### src/rtl/seq_detect_prog.sv
// rtl/seq_detect_prog.sv - programmable serial bit-pattern detector with saturating match counter
// Optional sticky interrupt output enabled by defining STICKY_IRQ_EN.
module seq_detect_prog #(
  parameter int MAX_LEN = 8,
  parameter int CNT_W   = 8,
  parameter int LEN_W   = $clog2(MAX_LEN+1)
) (
  input  logic               clk,
  input  logic               rst_n,
  input  logic               din,
  input  logic               din_valid,
  input  logic               cfg_load,
  input  logic [MAX_LEN-1:0] pat_in,
  input  logic [LEN_W-1:0]   len_in,
  input  logic               overlap_in,
  input  logic               cnt_clr,
  output logic               match,
  output logic [CNT_W-1:0]   match_count,
  output logic [LEN_W-1:0]   fill,
  output logic [LEN_W-1:0]   active_len
`ifdef STICKY_IRQ_EN
  ,
  input  logic               irq_clr,
  output logic               irq
`endif
);

  localparam logic [0:0]       IDLE    = 1'b0;
  localparam logic [0:0]       RUN     = 1'b1;
  localparam logic [LEN_W-1:0] LEN_MAX = LEN_W'(MAX_LEN);
  localparam logic [CNT_W-1:0] CNT_MAX = '1;
  localparam logic [CNT_W-1:0] CNT_ONE = CNT_W'(1);

  logic [0:0]         state;
  logic [MAX_LEN-1:0] pattern;
  logic [MAX_LEN-1:0] pat_mask;
  logic [MAX_LEN-1:0] load_mask;
  logic [MAX_LEN-1:0] shifted;
  // The oldest history bit is shifted out before it can ever be compared, so only MAX_LEN-1 bits are stored.
  logic [MAX_LEN-2:0] hist;
  logic               overlap;
  logic [LEN_W-1:0]   len_eff;
  logic [LEN_W-1:0]   fill_next;
  logic [LEN_W:0]     fill_inc;
  logic               match_cond;

  always_comb begin
    len_eff = (len_in > LEN_MAX) ? LEN_MAX : len_in;
    load_mask = '0;
    for (int k = 0; k < MAX_LEN; k++) begin
      load_mask[k] = (k < int'(len_eff));
    end
  end

  always_comb begin
    shifted    = {hist, din};
    fill_inc   = {1'b0, fill} + {{LEN_W{1'b0}}, 1'b1};
    fill_next  = (fill_inc > {1'b0, active_len}) ? active_len : fill_inc[LEN_W-1:0];
    match_cond = (state == RUN) && din_valid && !cfg_load &&
                 (fill_inc >= {1'b0, active_len}) &&
                 (((shifted ^ pattern) & pat_mask) == '0);
  end

  // IDLE <-> RUN only moves on a config load (or reset); IDLE is exactly active_len == 0.
  always_ff @(posedge clk) begin
    if (!rst_n) begin
      state      <= IDLE;
      pattern    <= '0;
      pat_mask   <= '0;
      active_len <= '0;
      overlap    <= 1'b0;
    end else if (cfg_load) begin
      pattern    <= pat_in;
      pat_mask   <= load_mask;
      active_len <= len_eff;
      overlap    <= overlap_in;
      state      <= (len_eff != '0) ? RUN : IDLE;
    end
  end

  always_ff @(posedge clk) begin
    if (!rst_n || cfg_load) begin
      hist <= '0;
      fill <= '0;
    end else if (din_valid) begin
      if (match_cond && !overlap) begin
        hist <= '0;
        fill <= '0;
      end else begin
        hist <= shifted[MAX_LEN-2:0];
        fill <= fill_next;
      end
    end
  end

  always_ff @(posedge clk) begin
    if (!rst_n) begin
      match       <= 1'b0;
      match_count <= '0;
    end else begin
      match <= match_cond;
      if (cnt_clr) begin
        match_count <= '0;
      end else if (match_cond && (match_count != CNT_MAX)) begin
        match_count <= match_count + CNT_ONE;
      end
    end
  end

`ifdef STICKY_IRQ_EN
  always_ff @(posedge clk) begin
    if (!rst_n) begin
      irq <= 1'b0;
    end else if (match_cond) begin
      irq <= 1'b1;
    end else if (irq_clr) begin
      irq <= 1'b0;
    end
  end
`endif

endmodule
### config.mk
export PLATFORM = asap7
export DESIGN_NAME = seq_detect_prog
export DESIGN_NICKNAME = d
export VERILOG_FILES = /design/src/rtl/seq_detect_prog.sv
export SDC_FILE = /design/constraint.sdc
export NUM_CORES = 1
export LEC_CHECK = 0
export BUFFER_PORTS_ARGS = -buffer_cell BUFx4_ASAP7_75t_R
export CELL_PAD_IN_SITES_DETAIL_PLACEMENT = 0
export CELL_PAD_IN_SITES_GLOBAL_PLACEMENT = 2
export CORE_ASPECT_RATIO = 0.7
export CORE_UTILIZATION = 37
export CORNER = BC
export CTS_CLUSTER_SIZE = 40
export DETAILED_ROUTE_END_ITERATION = 8
export PLACE_DENSITY = 0.79
export SYNTH_ARGS = -nofsm -noshare
export SYNTH_HDL_FRONTEND = slang
export SYNTH_SLANG_ARGS = --single-unit
### constraint.sdc
# times in ps, capacitances in fF
create_clock -name clk -period 330 [get_ports clk]
set_clock_uncertainty 15 [all_clocks]
set_input_delay 16.5 -clock clk [delete_from_list [all_inputs] [get_ports clk]]
set_output_delay 16.5 -clock clk [all_outputs]
set_load 5 [all_outputs]
**Yosys cells after proc, flatten, opt, wreduce, memory -nomap -nowiden**

Cells that the tools add are included.

- Bits in registers: 42
- Bits in latches: 0
- Bits in writable memories: 0
- Bits in read-only memories: 0
- Output and inout bits: 17
- Memories kept: 0

- Add/subtract/negate cells: 2
- Multiply operators: 0
- Div/mod/pow operators: 0
- Order comparisons: 11
- Equal/unequal tests: 1
- Shifts and indexed selects: 0
- Mux-type cells: 5
- Bitwise operators: 3
- Reductions and logical operators: 13

Operators with widths:

| cell | number |
|---|---|
| $lt 3x4->1 const A | 4 |
| $mux 4 | 3 |
| $add 8x1->8 const B | 1 |
| $and 8x8->8 | 1 |
| $logic_not 8->1 | 1 |
| $lt 1x4->1 const A | 2 |
| $lt 2x4->1 const A | 2 |
| $ne 8x8->1 const B | 1 |
| $xor 8x8->8 | 1 |
| $mux 7 | 1 |
| $logic_and 1x1->1 | 6 |
| $add 4x1->5 const B | 1 |
| $ge 5x4->1 | 1 |
| $gt 5x4->1 | 1 |
| $gt 4x4->1 const B | 1 |
| $reduce_bool 4->1 | 1 |
| $logic_not 1->1 | 3 |
| $reduce_or 2->1 | 1 |
| $logic_or 1x1->1 | 1 |
| $mux 1 | 1 |
| $not 1->1 | 1 |

**Logic depth before layout (Yosys ltp)**

Gate-level depths: netlist of the first run.

- Depth after elaboration: 6
- Mapped depth: 11
- Depth with buffers taken out: 9

**Least setup slack after synthesis of the first run**

No wires, ideal clock.

- Path kind: register -> register
- Start: reg fill[1]
- End: reg match_count[3]
- Setup time: 14.9 ps
- Arrival time: 250.7 ps
- Required time: 300.1 ps
- Setup slack: 49.4 ps
- Stages on the path, launching flop included: 10
- Path buffers: 1
- Clock period less this slack: 280.6 ps
- Path through: DFFHQNx1 OR2x6 NOR2x1 FAx1 OR3x1 AOI22x1 BUFx6f AND4x1 XNOR2x2 AND2x4

- Word-level cells in the longest chain between the ends: 5

RTL lines:

| item | line | RTL |
|---|---|---|
| start: declaration | 19 | `output logic [LEN_W-1:0] fill,` |
| start signal: assignment | 91 | `fill <= fill_next;` |
| $add 4x1->5 | 57 | `fill_inc = {1'b0, fill} + {{LEN_W{1'b0}}, 1'b1};` |
| $ge 5x4->1 | 60 | `(fill_inc >= {1'b0, active_len}) &&` |
| $logic_and 1x1->1 | 59 | `match_cond = (state == RUN) && din_valid && !cfg_load &&` |
| $logic_and 1x1->1 | 60 |  |
| $logic_and 1x1->1 | 104 | `end else if (match_cond && (match_count != CNT_MAX)) begin` |
| end signal: assignment | 105 | `match_count <= match_count + CNT_ONE;` |
| end: declaration | 18 | `output logic [CNT_W-1:0] match_count,` |

No other way between the ends.
A chain may end at the register's enable or synchronous reset.

**Worst setup path after layout of the first run**

- Start: reg fill[1]
- End: reg match_count[1]

Same word-level chain as after synthesis.

==> impl_metrics.csv, run 1 <==
group,metric,value,unit
run_status,outcome,"completed",
drt,wire_per_inst,1.62,um
place,placed_cell_area,34.8,um2
synth,synth_cells,228,
global_routing,grt_max_degree,25,
floorplanning,initial_core_util,38.7,%
worst_setup_path,endpoint_kind,"register",
worst_setup_path,startpoint_type,"register",
worst_setup_path,r2r_cells,8,
synth,synth_area_leaders,"DFFHQNx1 (38%), OA211x2 (6.1%), AND2x2 (4.6%)",
place,dp_cells,308,
synth,ys_types,35,
place,io_buffers,35,
synth,synth_seq_cells,40,
sta,rsz0062_at_grt,"no",
sta,tightest_slew,83.2,ps
clock_network,htree_levels,2,
sta,hold_violations,0,
cells_and_area,final_area,38.1,um2
clock_network,cts-buffers-inserted,5,
cells_and_area,fin_util,48.4,%
synth,synth_warnings,1,
clock_network,clock_latency,42,ps
drt,drc,0,
sta,setup_viol,0,
worst_setup_path,r2r_slack,45,ps
worst_setup_path,critPathKind,"register to register",
floorplanning,core-area,78.7,um2
cells_and_area,n_antenna_cell,0,
power,p_leak,24.3,nW
min_path,min_from,"rst_n",
drt,wl_m2,277,um
drt,vias,2188,
min_path,min_path_cells,3,
global_routing,grt_pass1_vias,2106,
place,gp_congestion,0.514,
clock_network,root_buffer,"BUFx4",
clock_network,cts_buffer_depth,2,
drt,drtPass1Iterations,4,
clock_network,clkSinkCount,40,
cells_and_area,layout_common_cells,"DFFHQNx1 (40), BUFx4 (40), BUFx2 (34)",
floorplanning,ios,36,
synth,syn_area_per_cell,0.134,um2
sta,drv_slew,0,
drt,drtIter0Drc,39,
cells_and_area,final_nets,314,
synth,synth_nets,248,
power,p_per_area,10200,nW/um2
cells_and_area,drive_gt1_share,47.3,%
place,pre_cts_ws,42.3,ps
power,ir_drop,4.56,mV
sta,fin_crit,285,ps
drt,wl_m4,39,um
synth,synth.top_cell.area_share,38.3,%
synth,seq_area_frac_synth,38.3,%
global_routing,grt_pass1_wl,952,um
sta,setup_tns,0,ps
drt,wl,565,um
drt,antenna_left,0,
drt,highest_layer,"M5",
clock_network,cts_tree,"built",
flow_run,maxCapViolCount,0,
clock_network,postCtsSetupRepairBufs,0,
global_routing,track_usage,5.91,%
worst_setup_path,crit_fanout,13,
worst_setup_path,r2r-end,"match_count[1]$_SDFFE_PP0P_",
synth,netlist_area,30.5,um2
cells_and_area,area_growth,25.0,%
clock_network,clkTransAtPathRegs,17,ps
worst_setup_path,cp.arrival,304,ps
clock_network,cts_hold_buffers,33,
sta,period_share,86.3,%
place,dp_hpwl,407,um
global_routing,overflow,0,
clock_network,ctsResizeCount,0,
drt,vias_per_cell,6.29,
drt,wl_m3,234,um
floorplanning,dieHeight,9.59,um
sta,max-slew-margin-rel,74.0,%
min_path,hold_path.class,"input pin to register",
floorplanning,rows,27,
synth,synth_top_cell_by_area,"DFFHQNx1",
floorplanning,dieArea,123,um2
floorplanning,die_w,12.8,um
sta,fin_ws,45.1,ps
min_path,whs_endpoint,"match$_SDFF_PN0_",
worst_setup_path,r2r-start,"fill[1]$_SDFFE_PP0P_",
worst_setup_path,cp.required,349,ps
cells_and_area,final_cells,348,
sta,fmax,3510,MHz
[worst max path at each step]
stage | from | to | slack (ps) | depth (start not counted)
final | fill[1]$_SDFFE_PP0P_ | match_count[1]$_SDFFE_PP0P_ | 45 | 8
after global routing | fill[2]$_SDFFE_PP0P_ | match_count[1]$_SDFFE_PP0P_ | 36 | 7
after CTS | fill[2]$_SDFFE_PP0P_ | match_count[1]$_SDFFE_PP0P_ | 47 | 7
after detailed placement | fill[2]$_SDFFE_PP0P_ | match_count[1]$_SDFFE_PP0P_ | 42 | 7
after global placement | fill[1]$_SDFFE_PP0P_ | match_count[1]$_SDFFE_PP0P_ | 47 | 8
after floorplan | fill[1]$_SDFFE_PP0P_ | match_count[3]$_SDFFE_PP0P_ | 49 | 9
[cell families after synthesis]
group / Yosys count / synth area share [%]
adders and majority gates: 1 / 0.670
DFF: 40 / 38.3
buffers and inverters: 43 / 7.80
and+or+nand+nor: 72 / 22.8
AOI/OAI and AO/OA: 57 / 22.5
xor gates and xnor gates: 15 / 7.95
[registers in the layout, summed over array words and instances (netlist names)]
signal,cells
fill,4
active_len,4
match_count,8
pattern,8
overlap,1
pat_mask,7
hist,7
match,1
[final cells by class]
type,instances,area [um2]
timing repair buffer,71,6.24
clock buffer,7,0.816
multi-input combinational,145,16.4
tap,54,1.57
inverter,31,1.36
fill,420,40.7
sequential,40,11.7
[worst max-delay path, stage by stage (launching register included)]
cell and delay, ps:
DFFHQNx1 42, OR2x6 22, NOR2x1 13, FAx1 41, OR3x1 26, AOI22x1 40, AND4x1 37, XNOR2x2 23
AND2x2 14
[per-layer routing]
metal / GRT usage, % / vias to the layer above
M7: 0 / -
M4: 2.14 / 21
M2: 15.3 / 1166
M3: 9.98 / 92
M6: 0 / 0
M1: - / 909
M5: 1.43 / 0
[power by group]
part / switching [mW] / internal [mW]
sequential: 0.00554 / 0.190
combinational: 0.0354 / 0.0390
clock: 0.0585 / 0.0607
[synth_stat cells]
cell type / instances
AND2x2: 16
AND2x4: 2
AND3x1: 12
AND3x2: 2
AND3x4: 1
AND4x1: 3
AND5x1: 1
AO21x1: 12
AO22x1: 1
AO22x2: 1
AO31x2: 1
AO32x1: 5
AOI211x1: 1
AOI21x1: 1
AOI221x1: 1
AOI22x1: 4
BUFx2: 10
BUFx6f: 2
DFFHQNx1: 40
FAx1: 1
INVx1: 31
NAND2x1: 12
NAND3x1: 2
NOR2x1: 10
OA211x2: 16
OA21x2: 6
OAI21x1: 1
OAI22x1: 7
OR2x6: 1
OR3x1: 4
OR3x2: 1
OR4x1: 5
XNOR2x1: 1
XNOR2x2: 6
XOR2x2: 8
[metrics by stage]
step / total power, mW / hold WS, ps
2_1_floorplan: 0.255 / 12.2
3_3_place_gp: 0.268 / 24.1
3_5_place_dp: 0.268 / 24.1
4_1_cts: 0.390 / 0.481
5_1_grt: 0.398 / 1.60
6_report: 0.389 / 1.17
(Power assumes the default switching activity.)
==> run 2, diff against run 1 <==
--- a/config.mk
+++ b/config.mk
@@ -5,15 +5,16 @@
 export SDC_FILE = /design/constraint.sdc
 export NUM_CORES = 1
 export LEC_CHECK = 0
+export ABC_AREA = 1
 export BUFFER_PORTS_ARGS = -buffer_cell BUFx4_ASAP7_75t_R
 export CELL_PAD_IN_SITES_DETAIL_PLACEMENT = 0
 export CELL_PAD_IN_SITES_GLOBAL_PLACEMENT = 2
 export CORE_ASPECT_RATIO = 0.7
-export CORE_UTILIZATION = 37
+export CORE_UTILIZATION = 38
 export CORNER = BC
 export CTS_CLUSTER_SIZE = 40
 export DETAILED_ROUTE_END_ITERATION = 8
-export PLACE_DENSITY = 0.79
+export PLACE_DENSITY = 0.81
 export SYNTH_ARGS = -nofsm -noshare
 export SYNTH_HDL_FRONTEND = slang
 export SYNTH_SLANG_ARGS = --single-unit
==> impl_metrics.csv, run 2 <==
group,metric,value,unit
drt,wire_per_inst,1.62,um
run_status,outcome,"completed",
sta,fin_ws,13.0,ps
sta,holdWs,1.78,ps
power,p_per_area,9280,nW/um2
place,gp_congestion,0.538,
worst_setup_path,critical-path-max-stage-delay,54,ps
sta,tightest_slew,102,ps
power,swShare,28.2,%
clock_network,root_buffer,"BUFx4",
power,ir_drop,2.31,mV
clock_network,cts_buffer_depth,2,
worst_setup_path,startpoint_type,"register",
synth,synth-main-ff-cell,"DFFHQNx1",
floorplanning,rows,29,
synth,synth_seq_cells,40,
worst_setup_path,cpMostUsedCell,"AOI21x1",
sta,max-slew-margin-rel,68.0,%
global_routing,overflow,0,
worst_setup_path,crit_fanout,11,
clock_network,cts_tree,"built",
cells_and_area,drive_gt1_share,38.0,%
synth,netlist_area,35.1,um2
worst_setup_path,cp_cell_sequence,"NOR3x2, FAx1, INVx1, OAI21x1, NOR2x1, AOI21x1, AOI21x1, AOI21x1, OAI21x1, AOI21x1",
synth,synth_top_cell_by_area,"DFFHQNx1",
cells_and_area,multiInputGateArea,20.0,um2
drt,drtPass1Iterations,2,
min_path,hold_path.class,"input pin to register",
synth,synth_xor_area_share,7.80,%
drt,drtIter0Drc,22,
drt,wl,666,um
synth,async_reset_ff_share,0,%
worst_setup_path,endpoint_kind,"register",
worst_setup_path,critPathKind,"register to register",
global_routing,grt_pass1_wl,1.07,mm
power,pwr-share-seq,48.4,%
sta,setup_tns,0,ps
sta,setup_viol,0,
flow_run,maxCapViolCount,0,
cells_and_area,area_growth,24.1,%
clock_network,ctsResizeCount,0,
drt,vias,2391,
global_routing,grt_max_degree,17,
synth,ys_types,32,
cells_and_area,layout_common_cells,"INVx1 (45), BUFx2 (45), NAND2x1 (41)",
power,p_clk_share,30.7,%
clock_network,clock_latency,42,ps
synth,synthAdderAreaFrac,0.581,%
sta,fin_crit,317,ps
place,io_buffers,35,
power,switchingPower,0.114,mW
clock_network,clkSinkCount,40,
clock_network,clkTransAtPathRegs,18,ps
synth,synth_nets,295,
power,p_leak,26.6,nW
global_routing,track_usage,6.39,%
global_routing,grt_pass1_vias,2264,
synth,synth_warnings,1,
floorplanning,ios,36,
synth,seq_area_frac_synth,33.2,%
synth,synth_simple_gate_area_share,24.2,%
worst_setup_path,critPathBufInv,1,
sta,rsz0062_at_grt,"no",
worst_setup_path,cp.arrival,332,ps
floorplanning,initial_core_util,39.2,%
floorplanning,core-area,89.6,um2
floorplanning,dieHeight,10.0,um
worst_setup_path,cp.required,345,ps
synth,synth-compound-area-share,24.4,%
worst_setup_path,crit_slowest_cell,"DFFHQNx1",
cells_and_area,fillers,485,
drt,drc,0,
synth,synth_comb_area_leader,"compound AO/OA/AOI/OAI gates",
place,pre_cts_ws,17.7,ps
drt,vias_per_cell,5.82,
cells_and_area,ff_latch_area,11.7,um2
place,dp_hpwl,507,um
synth,synth.top_cell.area_share,33.2,%
clock_network,postCtsSetupRepairBufs,0,
power,comb_power_share,20.9,%
floorplanning,dieArea,136,um2
cells_and_area,final_nets,372,
floorplanning,die_w,13.5,um
cells_and_area,n_antenna_cell,0,
cells_and_area,final_area,43.6,um2
synth,synth_cells,275,
clock_network,htree_levels,2,
worst_setup_path,crit_family,"compound AO/OA/AOI/OAI gates",
place,placed_cell_area,39.5,um2
synth,yosys-top-cells-count,"INVx1 (45), NAND2x1 (41), DFFHQNx1 (40)",
synth,synth.most_common_cell,"INVx1",
power,internal_power,0.291,mW
synth,synth_area_leaders,"DFFHQNx1 (33%), AOI21x1 (10%), NAND2x1 (10%)",
clock_network,cts-buffers-inserted,5,
sta,fmax,3150,MHz
sta,drv_slew,0,
synth,syn_area_per_cell,0.128,um2
drt,antenna_left,0,
sta,period_share,96.1,%
cells_and_area,reg_top3,"match_count (8), pattern (8)",
sta,hold_violations,0,
==> run 2: metrics by stage <==
stage	total power, mW	cells	utilization, %
final	0.405	411	48.7
after global routing	0.417	411	48.7
after CTS	0.408	410	48.6
after detailed placement	0.276	359	44.1
after global placement	0.276	359	44.1
after floorplan	0.261	275	-
==> run 2: worst register-to-register path: cells and delay by family (launching register included) <==
| family | cells | stage delay [ps] |
|---|---|---|
| AOI/OAI and AO/OA | 6 | 124 |
| DFF | 1 | 54 |
| adders and majority gates | 1 | 52 |
| and+or+nand+nor | 2 | 46 |
| buffers and inverters | 1 | 14 |
==> run 2: kinds of logic after synthesis <==
family                   after synthesis
adder cells (fa/ha/maj)                1
AO/OA/AOI/OAI                         72
XOR/XNOR                              17
buffers and inverters                 63
AND/OR/NAND/NOR                       82
flip-flops                            40
==> run 2: area by class of cell <==
type | instances | area share, %
Timing Repair Buffer | 81 | 15.9
Clock inverter | 1 | 0.167
Inverter | 52 | 5.51
Clock buffer | 7 | 1.87
Multi-Input combinational cell | 172 | 45.9
Tap cell | 58 | 3.88
Sequential cell | 40 | 26.7
==> run 2: path summary, 6_finish.rpt <==
| check | startpoint | end | slack, ps | cells past startpoint |
|---|---|---|---|---|
| setup / recovery | fill[2]$_SDFFE_PP0P_ | fill[1]$_SDFFE_PP0P_ | 13 | 10 |
| hold / removal | pat_in[4] | pattern[4]$_SDFFE_PN0P_ | 2 | 4 |
| setup reg to reg | fill[2]$_SDFFE_PP0P_ | fill[1]$_SDFFE_PP0P_ | 13 | 10 |
| hold reg to reg | match_count[7]$_SDFFE_PP0P_ | match_count[7]$_SDFFE_PP0P_ | 21 | 1 |
==> run 2: layer usage <==
| metal | vias to the layer above | wire (um) | global-route usage, % | part of all wire (%) |
|---|---|---|---|---|
| M2 | 1257 | 331 | 17.5 | 50 |
| M4 | 22 | 49 | 2.17 | 7.4 |
| M6 | 0 | 0 | 0 | 0 |
| M5 | 0 | 18 | 1.90 | 2.7 |
| M7 | - | 0 | 0 | 0 |
| M1 | 1022 | - | - | - |
| M3 | 90 | 267 | 9.92 | 40 |
==> run 2: power by group through the flow <==
stage / registers [mW] / logic (mW) / clock network, mW
2_1_floorplan: 0.201 / 0.0599 / 0
3_3_place_gp: 0.203 / 0.0735 / 0
3_5_place_dp: 0.203 / 0.0731 / 0
4_1_cts: 0.196 / 0.0846 / 0.127
5_1_grt: 0.196 / 0.0884 / 0.132
6_report: 0.196 / 0.0845 / 0.124
==> run 2: repair_timing <==
action | 4_1_cts | 5_1_grt
setup endpoints to repair | 0 | 0
hold buffers | 43 | 1
hold endpoints to repair | 31 | 1
